## src/rtl/hazard_pkg.sv

```systemverilog
// Shared constants and types for the register-writeback hazard scoreboard.
// A countdown value is the number of cycles until a result can be forwarded.
package hazard_pkg;

    localparam int unsigned REG_AW       = 5;
    localparam int unsigned DEF_ALU_LAT  = 1;
    localparam int unsigned DEF_LOAD_LAT = 2;
    localparam int unsigned DEF_CW       = $clog2(DEF_LOAD_LAT + 1);

    typedef logic [DEF_CW-1:0] cnt_t;

    // EX consumers pick up data through forwarding one cycle after ID consumers.
    typedef enum logic {
        EX_CONSUMER = 1'b0,
        ID_CONSUMER = 1'b1
    } consumer_e;

    function automatic logic [DEF_CW-1:0] consumer_thr(input consumer_e cls);
        return (cls == ID_CONSUMER) ? DEF_CW'(0) : DEF_CW'(1);
    endfunction

endpackage

```

## src/rtl/sb_entry.sv

```systemverilog
// One scoreboard slot: a saturating down-counter that can be loaded or held.
// A load takes priority over the hold and the decrement on the same edge.
module sb_entry
    import hazard_pkg::*;
#(
    parameter int unsigned CW = DEF_CW
) (
    input  logic          Clk,
    input  logic          Rst_n,
    input  logic          hold,
    input  logic          load,
    input  logic [CW-1:0] load_val,
    output logic [CW-1:0] cnt
);

    logic [CW-1:0] cnt_q;
    logic [CW-1:0] cnt_d;

    always_comb begin
        cnt_d = cnt_q;
        if (load) begin
            cnt_d = load_val;
        end else if (!hold && (cnt_q != '0)) begin
            cnt_d = cnt_q - CW'(1);
        end
    end

    always_ff @(posedge Clk or negedge Rst_n) begin
        if (!Rst_n) begin
            cnt_q <= '0;
        end else begin
            cnt_q <= cnt_d;
        end
    end

    assign cnt = cnt_q;

endmodule

```

## src/rtl/hazard_scoreboard.sv

```systemverilog
// ID-stage hazard unit: per-register countdown scoreboard deciding load-use and
// branch-operand stalls, with an external freeze that overrides everything.
module hazard_scoreboard
    import hazard_pkg::*;
#(
    parameter int unsigned NUM_REGS = 32,
    parameter int unsigned REG_AW   = hazard_pkg::REG_AW,
    parameter int unsigned ALU_LAT  = DEF_ALU_LAT,
    parameter int unsigned LOAD_LAT = DEF_LOAD_LAT,
    parameter int unsigned CW       = $clog2(LOAD_LAT + 1),
    parameter int unsigned PERF_W   = 32
) (
    input  logic              Clk,
    input  logic              Rst_n,
    input  logic [REG_AW-1:0] IF_IDRs,
    input  logic [REG_AW-1:0] IF_IDRt,
    input  logic              UsesRs,
    input  logic              UsesRt,
    input  logic              IdBranch,
    input  logic              IdValid,
    input  logic              IdRegWrite,
    input  logic              IdMemRead,
    input  logic [REG_AW-1:0] IdDst,
    input  logic              Freeze,
    output logic              PCWrite,
    output logic              IF_IDWrite,
    output logic              Stall,
    output logic [PERF_W-1:0] StallCycles
);

    logic [CW-1:0]     cnt [NUM_REGS];
    logic [CW-1:0]     thr;
    logic [CW-1:0]     new_val;
    consumer_e         cls;
    logic              hz_rs;
    logic              hz_rt;
    logic              hazard;
    logic              issue;
    logic              wr_en;
    logic [PERF_W-1:0] stall_cycles_q;

    assign cls = IdBranch ? ID_CONSUMER : EX_CONSUMER;

    always_comb begin
        thr = CW'(1);
        if (cls == ID_CONSUMER) begin
            thr = '0;
        end
    end

    assign hz_rs  = UsesRs && (IF_IDRs != '0) && (cnt[IF_IDRs] > thr);
    assign hz_rt  = UsesRt && (IF_IDRt != '0) && (cnt[IF_IDRt] > thr);
    assign hazard = IdValid && (hz_rs || hz_rt);
    assign issue  = IdValid && !hazard && !Freeze;
    assign wr_en  = issue && IdRegWrite;

    assign new_val = IdMemRead ? CW'(LOAD_LAT) : CW'(ALU_LAT);

    // r0 is hardwired zero, so it never gets a slot.
    assign cnt[0] = '0;

    for (genvar i = 1; i < NUM_REGS; i++) begin : g_entry
        sb_entry #(
            .CW (CW)
        ) u_entry (
            .Clk      (Clk),
            .Rst_n    (Rst_n),
            .hold     (Freeze),
            .load     (wr_en && (IdDst == REG_AW'(i))),
            .load_val (new_val),
            .cnt      (cnt[i])
        );
    end

    always_comb begin
        PCWrite    = 1'b1;
        IF_IDWrite = 1'b1;
        Stall      = 1'b0;
        if (Freeze) begin
            PCWrite    = 1'b0;
            IF_IDWrite = 1'b0;
        end else if (hazard) begin
            PCWrite    = 1'b0;
            IF_IDWrite = 1'b0;
            Stall      = 1'b1;
        end
    end

    always_ff @(posedge Clk or negedge Rst_n) begin
        if (!Rst_n) begin
            stall_cycles_q <= '0;
        end else if (hazard && !Freeze) begin
            stall_cycles_q <= stall_cycles_q + PERF_W'(1);
        end
    end

    assign StallCycles = stall_cycles_q;

endmodule

```

## config.mk

```make
export PLATFORM = ihp-sg13g2
export DESIGN_NAME = hazard_scoreboard
export DESIGN_NICKNAME = d
export VERILOG_FILES = /design/src/rtl/hazard_pkg.sv /design/src/rtl/sb_entry.sv /design/src/rtl/hazard_scoreboard.sv
export SDC_FILE = /design/constraint.sdc
export NUM_CORES = 1
export LEC_CHECK = 0
export BUFFER_PORTS_ARGS = -buffer_cell sg13g2_buf_4
export CAP_MARGIN = 20
export CORE_ASPECT_RATIO = 1.1
export CORE_UTILIZATION = 51
export DETAILED_ROUTE_END_ITERATION = 10
export PLACE_DENSITY = 0.71
export SYNTH_ARGS = -nofsm -noshare
export SYNTH_HDL_FRONTEND = slang
export SYNTH_SLANG_ARGS = --single-unit
```

## constraint.sdc

```tcl
create_clock -name Clk -period 1.7 [get_ports Clk]
set_input_delay 0.255 -clock Clk [delete_from_list [all_inputs] [get_ports Clk]]
set_output_delay 0.255 -clock Clk [all_outputs]
set_load 0.01 [all_outputs]
```

Word-level counts from Yosys, hierarchy flattened
Index checks and enable logic that the tools add are counted.
- add/sub/neg operators: 32
- $lt $le $gt $ge: 4
- equal/unequal tests: 31
- mux-type cells: 75
- bitwise operators: 2
- reduce and logical (&&, ||, !) cells: 138
- operators by type and width (cell ; count):
    $mux W2 ; 67
    $reduce_bool A2 Y1 ; 62
    $eq A5 B5 Y1 const B ; 16
    $logic_and A1 B1 Y1 ; 71
    $sub A2 B1 Y2 const B ; 31
    $eq A5 B4 Y1 const B ; 8
    $add A32 B1 Y32 const B ; 1
    $bmux W2 S5 ; 2
    $eq A5 B3 Y1 const B ; 4
    $ge A6 B6 Y1 const B ; 2
    $not A5 Y6 ; 2
    $eq A5 B2 Y1 const B ; 2
    $reduce_bool A5 Y1 ; 2
    $mux W1 ; 6
    $eq A5 B1 Y1 const B ; 1
    $gt A2 B1 Y1 ; 2
    $logic_not A1 Y1 ; 2
    $logic_or A1 B1 Y1 ; 1
- flip-flop bits (word level): 94
- logic and storage cells: 314

Longest topological paths before layout
Gate-level depths: netlist of run 1.
- depth in word-level cells: 14
- mapped depth: 12
- gate-level depth less buffers: 8

By module
A second synthesis of run 1 with hierarchy kept.
- cell total of the unflattened synthesis: 674
- area total of the unflattened synthesis: 10962.9 µm²
- by module, submodules not included (module ; times used ; cells each ; area an instance (µm²) ; seq. area each (µm²)):
    hazard_scoreboard ; 1 ; 364 ; 5733.1 ; 1567.6
    sb_entry ; 31 ; 10 ; 168.7 ; 98.0

Worst setup path after synthesis of run 1
No wires, ideal clock.
- path type: input port to output port
- start point: input port IF_IDRt[2]
- end point: output port PCWrite
- arrival: 1.531 ns
- slack: -0.086 ns
- stages on the path: 11
- cells stage by stage: buf_16 > mux4_1 > and2_1 > or3_1 > nand4_1 > a221oi_1 > or2_1 > buf_8 > buf_16 > a21oi_1 > buf_1
- cells in the longest elaborated chain, start to end: 10
- ends and longest elaborated chain (item ; line ; text):
    from (decl) ; hazard_scoreboard.sv:16 ; input logic [REG_AW-1:0] IF_IDRt,
    $not A5 Y6 (implied by the code) ; hazard_scoreboard.sv:52 ; assign hz_rt = UsesRt && (IF_IDRt != '0) && (cnt[IF_IDRt] > thr);
    $bmux W2 S5 ; hazard_scoreboard.sv:52 ;
    $mux W2 (implied by the code) (2 in series) ; hazard_scoreboard.sv:52 ;
    $gt A2 B1 Y1 ; hazard_scoreboard.sv:52 ;
    $logic_and A1 B1 Y1 * ; hazard_scoreboard.sv:52 ;
    $logic_or A1 B1 Y1 * ; hazard_scoreboard.sv:53 ; assign hazard = IdValid && (hz_rs || hz_rt);
    $logic_and A1 B1 Y1 * ; hazard_scoreboard.sv:53 ;
    $mux W1 * (2 in series) ; n/a ;
    to (decl) ; hazard_scoreboard.sv:25 ; output logic PCWrite,
Mark *: on every way between the ends. The rest lies on a longest branch, timed or not. The select of a mux whose other input is x is not followed.

Worst setup path in the final report of run 1
- start point: register g_entry[10].u_entry.cnt_q[0]
- end point: output port Stall
- cells in the longest elaborated chain, start to end: 9
- ends and longest elaborated chain (item ; line ; text):
    from (decl) ; sb_entry.sv:16 ; logic [CW-1:0] cnt_q;
    from (signal assigned) ; sb_entry.sv:32 ; cnt_q <= cnt_d;
    $bmux W2 S5 (on tied branches) ; hazard_scoreboard.sv:51, hazard_scoreboard.sv:52 ;
    $mux W2 (on tied branches) (2 in series) ; hazard_scoreboard.sv:51, hazard_scoreboard.sv:52 ;
    $gt A2 B1 Y1 (on tied branches) ; hazard_scoreboard.sv:51, hazard_scoreboard.sv:52 ;
    $logic_and A1 B1 Y1 (on tied branches) ; hazard_scoreboard.sv:51, hazard_scoreboard.sv:52 ;
    $logic_or A1 B1 Y1 * ; hazard_scoreboard.sv:53 ;
    $logic_and A1 B1 Y1 * ; hazard_scoreboard.sv:53 ;
    $mux W1 * ; hazard_scoreboard.sv:82 ; end else if (hazard) begin
    $mux W1 * ; hazard_scoreboard.sv:79 ; if (Freeze) begin
    to (decl) ; hazard_scoreboard.sv:27 ; output logic Stall,
Marked as above.

==> flow_summary.yaml, run 1 <==
status:
  outcome: "complete, but fails checks"
  violations: "fanout limit, setup timing"
routing:
  drt_first_iter_violations: 392
  wl_um: 24400
  drc: 0
  routed-via-count: 5406
  vias_per_cell: 6.55
  ant_nets: 0
  dr.pass1.iters: 5
  wl_per_cell_um: 29.5
placement:
  placed_cell_area_um2: 12800
  port_buffers: 58
  gp_congestion: 0.510
  place_hpwl_um: 18200
  place_ws_ps: -289
critical_path:
  cp-end-kind: "output pin"
  slowest_stage: "nor4_2"
  timing.rr.start: "g_entry[10].u_entry.cnt[0]"
  worstPathMaxFanout: 3
  crit_type: "flop to output pin"
  arrival_ps: 1710
  r2r_slack_ps: -250
  critPathMaxStageDelay_ps: 260
  startpoint: "g_entry[10].u_entry.cnt[0]"
  worstSetupStartpointType: "flop"
  required_ps: 1440
  crit_chain: "buf_2 -> mux2_1 -> a221oi_1 -> o21ai_1 -> a21oi_2 -> nor4_2 -> buf_2 -> o21ai_1 -> buf_8 -> inv_4 -> buf_8"
yosys:
  syn_inst: 642
  yosys-top-cells-count: "dfrbpq_1, mux2_1, nor2_1, nand2_1, nor2b_1"
  synth_comb_area_leader: "simple AND/OR/NAND/NOR gates"
  yosysTopAreaCellShare_pct: 40.5
  yosys-top-cells-area: "dfrbpq_1, mux2_1, mux4_1"
  synth-xor-area-share_pct: 4.08
  synth_flop_cell: "dfrbpq_1"
  synth_top_area_cell: "dfrbpq_1"
  synth_most_common_cell: "dfrbpq_1"
  netlist_area_um2: 11400
  yosys.area_share.simple_pct: 24.5
  yosysSeqAreaShare_pct: 40.5
  synth_cell_type_count: 37
  synth-seq-cells: 94
  syn-num-nets: 666
  avgSynthCellArea_um2: 17.7
  synth_compound_area_share_pct: 7.09
  synth_mux_area_share_pct: 16.8
  yosys_warnings: 1
floorplan:
  row_count: 41
  coreArea_um2: 22000
  floorplan.initialDensity_pct: 51.7
  io_pins: 59
  die_area_um2: 34000
  die_x_um: 177
  die_h_um: 192
  tapCellCount: 0
sta:
  fmax_mhz: 508
  fin_crit_ps: 1970
  fin_ws_ps: -269
  finalSetupViolations: 85
  rsz0062_at_grt: "yes"
  slew_headroom_pct: 87.1
  worstMarginPinSlew_ps: 325
  period_share_pct: 116
  drv_fanout: 1
  hold_violations: 0
  slew_viol_final: 0
  skew_ps: 8.63
final_layout:
  fin_nets: 849
  final_core_util_pct: 65.1
  layout-drive-gt1-share_pct: 23.6
  fillers: 1012
  antenna_cells: 0
  stdcell_area_um2: 14300
  area_growth_syn_to_layout_pct: 26.0
clock_tree:
  numCtsBuffers: 17
  cts-root-buf: "buf_8"
  cts_tree: "done"
  path_clk_slew_ps: 30
  clock_path_buffers: 2
  insertion_delay_ps: 300
  ctsHtreeMaxLevel: 4
  clock-sinks: 94
pwr:
  power_density_nw_per_um2: 417
  fin_total_pwr_mw: 5.98
  ir_drop_v: 0.00939
  p_leak_nw: 602
job:
  cap_violations: 0
grt:
  grt_pass1_wl_um: 37300
  grt_pass1_vias: 5543
  grt_max_degree: 17
  antenna_found_initial: 0
  grt_use_total_pct: 9.57
  overflow: 0
worst_hold_path:
  hp-class: "primary input to asynchronous set/reset pin"
## layout by cell type (no fill, tap or decap), drive strengths merged, types with 17 or more instances in the layout
cell,n
buf,225
dfrbpq,94
mux2,74
nor2,60
nand2,47
nor2b,39
and2,36
a21o,29
inv,27
nor3,23
xnor2,17
nor4,17
## path summary, 6_finish.rpt
path,to,depth (start not counted)
worst max-delay path,Stall,11
worst max register to register,StallCycles[14],13
worst min-delay path,StallCycles[0],1
worst min register to register,StallCycles[31],1
min in group Clk,g_entry[28].u_entry.cnt[1],2
max in group asynchronous,g_entry[31].u_entry.cnt[1],3
## power breakdown
part,internal [mW],total (mW),switching [mW]
sequential,3.08,3.12,0.0406
clock,1.41,2.10,0.685
combinational,0.421,0.769,0.347
total,4.91,5.98,1.07
## flip-flops by register name, summed over array words and instances, names as in the netlist
name / cells
StallCycles: 32
g_entry.u_entry.cnt: 62
## worst max-delay path, delay by kind of cell (launching register included)
kind,cells,cell delay (ps)
flops,1,190
buf+inv,5,430
mux,1,90
compound gates,4,430
simple gates,1,260
## kinds of logic after synthesis
family                    Yosys count
buffers and inverters              69
and+or+nand+nor                   287
xor gates and xnor gates           32
muxes                              89
AOI/OAI and AO/OA                  71
DFF                                94
## routing by layer
layer | track usage [%] | up-vias | wire, um
Metal5 | 0 | - | 4
Metal4 | 0.0927 | 2 | 979
Metal3 | 14.4 | 176 | 10300
Metal2 | 24.9 | 2545 | 13100
Metal1 | - | 2683 | -
## through the flow
| step | TNS, ps | hold WS (ps) | std cells |
|---|---|---|---|
| 2_1_floorplan | -10.8 | 281 | 642 |
| 3_3_place_gp | -14830 | 276 | 789 |
| 3_5_place_dp | -18150 | 275 | 789 |
| 4_1_cts | -2390 | 157 | 815 |
| 5_1_grt | -17770 | 162 | 825 |
| 6_report | -9210 | 179 | 825 |
## cell type report
cell class | instances | area (um2) | share of cell area, %
clock inverter | 2 | 10.9 | 0.0759
timing repair buffer | 208 | 2730 | 19.0
clock buffer | 17 | 749 | 5.23
multi-input combinational | 479 | 6070 | 42.3
inverter | 25 | 143 | 1.00
sequential | 94 | 4640 | 32.3
## what timing repair did
| item | in CTS | in global routing |
|---|---|---|
| pin swaps | 22 | 54 |
| resized for setup | 39 | 52 |
| hold endpoints to repair | 0 | 0 |
| setup buffers | 9 | 14 |
| hold buffers | 0 | 0 |
| endpoints found under the setup margin | 54 | 94 |
| cloned | 0 | 0 |
(Power assumes the default switching activity.)
==> run 2: changes to the inputs <==
--- a/config.mk
+++ b/config.mk
@@ -10,7 +10,7 @@
 export CORE_ASPECT_RATIO = 1.1
 export CORE_UTILIZATION = 51
 export DETAILED_ROUTE_END_ITERATION = 10
-export PLACE_DENSITY = 0.71
+export PLACE_DENSITY = 0.68
 export SYNTH_ARGS = -nofsm -noshare
 export SYNTH_HDL_FRONTEND = slang
 export SYNTH_SLANG_ARGS = --single-unit
==> constraint.sdc (replaced) <==
create_clock -name Clk -period 2.05 [get_ports Clk]
set_input_delay 0.3075 -clock Clk [delete_from_list [all_inputs] [get_ports Clk]]
set_output_delay 0.3075 -clock Clk [all_outputs]
set_load 0.01 [all_outputs]
==> flow_summary.yaml, run 2 (same netlist as run 1, synthesis figures left out) <==
status:
  outcome: "complete, but fails checks"
  violations: "fanout limit"
grt:
  grt_max_degree: 17
  grt_pass1_vias: 5179
  grt_use_total_pct: 9.08
  grt_pass1_wl_um: 35400
  overflow: 0
  antenna_found_initial: 0
pwr:
  internal-power_mw: 3.95
  comb_power_share_pct: 9.5
  power_density_nw_per_um2: 366
  p_leak_nw: 644
  ir_drop_v: 0.0111
  fin_total_pwr_mw: 4.80
  swShare_pct: 17.6
  pwr-share-clk_pct: 36.1
  seqPwrFrac_pct: 54.4
  p_switching_uw: 846
clock_tree:
  cts-root-buf: "buf_8"
  numCtsBuffers: 17
  clock-sinks: 94
  insertion_delay_ps: 300
  path_clk_slew_ps: 30
  clock_path_buffers: 2
  ctsHtreeMaxLevel: 4
  hold_buffers: 0
  cts_tree: "done"
final_layout:
  largest_register_ffs: 62
  area_growth_syn_to_layout_pct: 15.1
  regArea_um2: 4610
  final_core_util_pct: 59.5
  antenna_cells: 0
  multi_input_area_um2: 5980
  stdcell_count: 757
  stdcell_area_um2: 13100
  layout-drive-gt1-share_pct: 17.7
  fin_nets: 781
  fillers: 1142
  layout_common_cells: "dfrbpq_1, mux2_1, buf_1"
  mostFrequentLayoutCell: "dfrbpq_1"
sta:
  slew_headroom_pct: 85.7
  worstMarginPinSlew_ps: 360
  tns_ps: 0
  fin_crit_ps: 2010
  holdWs_ps: 213
  fmax_mhz: 497
  finalSetupViolations: 0
  rsz0062_at_grt: "yes"
  fin_ws_ps: 37.5
  drv_fanout: 1
  period_share_pct: 98.2
  hold_violations: 0
  slew_viol_final: 0
  skew_ps: 12.9
critical_path:
  slowest_stage: "a221oi_1"
  worstPathMaxFanout: 4
  cp-endpoint: "IF_IDWrite"
  timing.rr.start: "g_entry[10].u_entry.cnt[0]"
  path_depth: 9
  arrival_ps: 1710
  reg2reg_depth: 10
  crit_type: "flop to output pin"
  worst-path-buf-inv: 2
  crit_chain: "mux4_1 -> and2_1 -> or3_1 -> nand4_1 -> a221oi_1 -> or2_1 -> buf_8 -> a21oi_2 -> buf_4"
  worstSetupStartpointType: "flop"
  crit_family: "simple AND/OR/NAND/NOR gates"
  critPathMaxStageDelay_ps: 280
  required_ps: 1740
  regToRegEndpoint: "g_entry[15].u_entry.cnt[0]"
  r2r_slack_ps: 110
  cp-end-kind: "output pin"
  startpoint: "g_entry[10].u_entry.cnt[0]"
routing:
  wl_um: 22500
  metal2_length_um: 12100
  metal4WireLength_um: 724
  routed-via-count: 5007
  drc: 0
  wl_metal3_um: 9660
  vias_per_cell: 6.61
  dr.pass1.iters: 4
  ant_nets: 0
  drt_first_iter_violations: 245
  wl_per_cell_um: 29.7
placement:
  place_hpwl_um: 17600
  place_ws_ps: -32.8
  port_buffers: 58
  placed_cell_area_um2: 12200
  gp_congestion: 0.507
  placed_cells: 727
floorplan:
  io_pins: 59
  die_area_um2: 34000
  coreArea_um2: 22000
  die_h_um: 192
  die_x_um: 177
  row_count: 41
  floorplan.initialDensity_pct: 51.7
  tapCellCount: 0
worst_hold_path:
  hp-class: "primary input to asynchronous set/reset pin"
job:
  cap_violations: 0
[run 2: worst min path at each step]
stage | to | cells past startpoint
floorplan | StallCycles[31] | 1
global placement | StallCycles[31] | 1
detailed placement | StallCycles[31] | 1
CTS | StallCycles[13] | 1
global route | StallCycles[13] | 1
finish | StallCycles[13] | 1
[run 2: final cells by class]
| class | count | share of cell area (%) |
|---|---|---|
| clock inverters | 2 | 0.0831 |
| inverters | 25 | 1.07 |
| clock buffers | 17 | 5.72 |
| multi-input cells | 479 | 45.7 |
| flip-flops and latches | 94 | 35.2 |
| repair buffers | 140 | 12.2 |
[run 2: timing repair]
item / in CTS / in global routing
pin swaps: 3 / 6
setup buffers: 2 / 9
resized for setup: 1 / 10
setup endpoints to repair: 3 / 16
[run 2: power by group through the flow]
stage / clock [mW] / combinational (mW) / sequential, mW
after floorplan: 0 / 0.266 / 2.63
after global placement: 0 / 0.436 / 2.63
after detailed placement: 0 / 0.445 / 2.63
after CTS: 1.76 / 0.449 / 2.61
after global routing: 1.83 / 0.495 / 2.62
final: 1.73 / 0.456 / 2.61
[run 2: per-layer routing]
layer	global-route usage (%)	up-vias	share of wire, %
Metal1	-	2543	-
Metal2	23.5	2334	54
Metal3	13.8	130	43
Metal4	0.0795	0	3.2
Metal5	0	-	0
==> run 3: changes to the inputs <==
--- a/config.mk
+++ b/config.mk
@@ -8,6 +8,7 @@
 export BUFFER_PORTS_ARGS = -buffer_cell sg13g2_buf_4
 export CAP_MARGIN = 20
 export CORE_ASPECT_RATIO = 1.1
+export CORE_MARGIN = 20
 export CORE_UTILIZATION = 51
 export DETAILED_ROUTE_END_ITERATION = 10
 export PLACE_DENSITY = 0.68
==> constraint.sdc (replaced) <==
create_clock -name Clk -period 1.9 [get_ports Clk]
set_input_delay 0.285 -clock Clk [delete_from_list [all_inputs] [get_ports Clk]]
set_output_delay 0.285 -clock Clk [all_outputs]
set_load 0.01 [all_outputs]
==> flow_summary.yaml, run 3 (same netlist as run 1, synthesis figures left out) <==
status:
  outcome: "complete, but fails checks"
  violations: "fanout limit, setup timing"
clock_tree:
  cts_tree: "done"
  numCtsBuffers: 17
  path_clk_slew_ps: 30
  clock-sinks: 94
  clock_path_buffers: 2
  insertion_delay_ps: 300
  cts-root-buf: "buf_8"
  ctsHtreeMaxLevel: 4
pwr:
  ir_drop_v: 0.00749
  p_leak_nw: 585
  fin_total_pwr_mw: 5.21
  power_density_nw_per_um2: 383
floorplan:
  die_h_um: 197
  die_x_um: 182
  tapCellCount: 0
  floorplan.initialDensity_pct: 53.0
  io_pins: 59
  coreArea_um2: 21500
  row_count: 40
  die_area_um2: 35900
sta:
  fin_crit_ps: 2040
  rsz0062_at_grt: "yes"
  finalSetupViolations: 3
  slew_headroom_pct: 87.7
  fin_ws_ps: -138
  tns_ps: -374
  drv_fanout: 1
  slew_viol_final: 0
  period_share_pct: 107
  hold_violations: 0
  worstMarginPinSlew_ps: 308
  skew_ps: 7.75
  fmax_mhz: 491
  holdWs_ps: 184
placement:
  port_buffers: 58
  placed_cell_area_um2: 12500
  gp_congestion: 0.509
  place_ws_ps: -125
  place_hpwl_um: 17900
  placed_cells: 753
final_layout:
  fin_nets: 816
  stdcell_area_um2: 13600
  mostFrequentLayoutCell: "dfrbpq_1"
  area_growth_syn_to_layout_pct: 19.6
  multi_input_area_um2: 6010
  final_core_util_pct: 63.3
  layout_common_cells: "dfrbpq_1, buf_1, mux2_1"
  regArea_um2: 4620
  stdcell_count: 792
  antenna_cells: 0
  layout-drive-gt1-share_pct: 20.6
  fillers: 1088
  largest_register_ffs: 62
grt:
  grt_pass1_wl_um: 35700
  grt_use_total_pct: 8.62
  antenna_found_initial: 0
  overflow: 0
  grt_pass1_vias: 5220
  grt_max_degree: 17
critical_path:
  cp-end-kind: "output pin"
  reg2reg_depth: 13
  arrival_ps: 1750
  crit_type: "flop to output pin"
  worstSetupStartpointType: "flop"
  worstPathMaxFanout: 3
  required_ps: 1620
routing:
  dr.pass1.iters: 4
  drc: 0
  wl_per_cell_um: 28.6
  drt_first_iter_violations: 249
  wl_um: 22700
  ant_nets: 0
  routed-via-count: 5042
  vias_per_cell: 6.37
job:
  cap_violations: 0
worst_hold_path:
  hp-class: "primary input to flop"
  hold_path_depth: 3
## run 3: changes by cell type in the layout (fill, tap and decap cells not counted), sizes merged
cell	before	now
buf	157	192
## run 3: what timing repair did
action / 4_1_cts / 5_1_grt
hold endpoints to repair: 0 / 0
hold buffers: 0 / 0
gates cloned: 0 / 0
pin swaps: 12 / 29
gates resized for setup: 15 / 17
setup buffers: 11 / 14
setup endpoints to repair: 3 / 34
## run 3: per-layer routing
layer	global-route usage [%]	vias to the layer above	wire, um
Metal4	0	0	593
Metal2	22.5	2319	12500
Metal1	-	2619	-
Metal3	13.0	104	9630
Metal5	0	-	0
## run 3: area by class of cell
| class | instances | share of cell area (%) |
|---|---|---|
| repair buffers | 175 | 15.3 |
| multi-input cells | 479 | 44.2 |
| flip-flops and latches | 94 | 34.0 |
| inverters | 25 | 1.01 |
| clock buffers | 17 | 5.51 |
| clock inverters | 2 | 0.0800 |
## run 3: final timing paths
kind	to	from	slack, ps
worst max register to register	g_entry[3].u_entry.cnt[1]	g_entry[10].u_entry.cnt[0]	30
worst max-delay path	IF_IDWrite	g_entry[10].u_entry.cnt[0]	-140
worst min-delay path	g_entry[25].u_entry.cnt[1]	IdMemRead	180
min in group asynchronous	g_entry[29].u_entry.cnt[0]	Rst_n	210
worst min register to register	StallCycles[31]	StallCycles[31]	280
max in group asynchronous	g_entry[15].u_entry.cnt[1]	Rst_n	1120
## run 3: power breakdown
part           switching (mW)  internal, mW
clock                   0.600          1.26
sequential             0.0577          2.75
combinational           0.257         0.282
total                   0.915          4.30
## run 3: worst max-delay path, stage by stage (launching register included)
cell and delay [ps]:
dfrbpq_2 200, mux4_1 170, and2_1 90, or3_1 80, nand4_1 170, a221oi_1 180, buf_2 140, buf_1 70
or2_1 100, buf_8 90, a21oi_2 80, buf_8 100
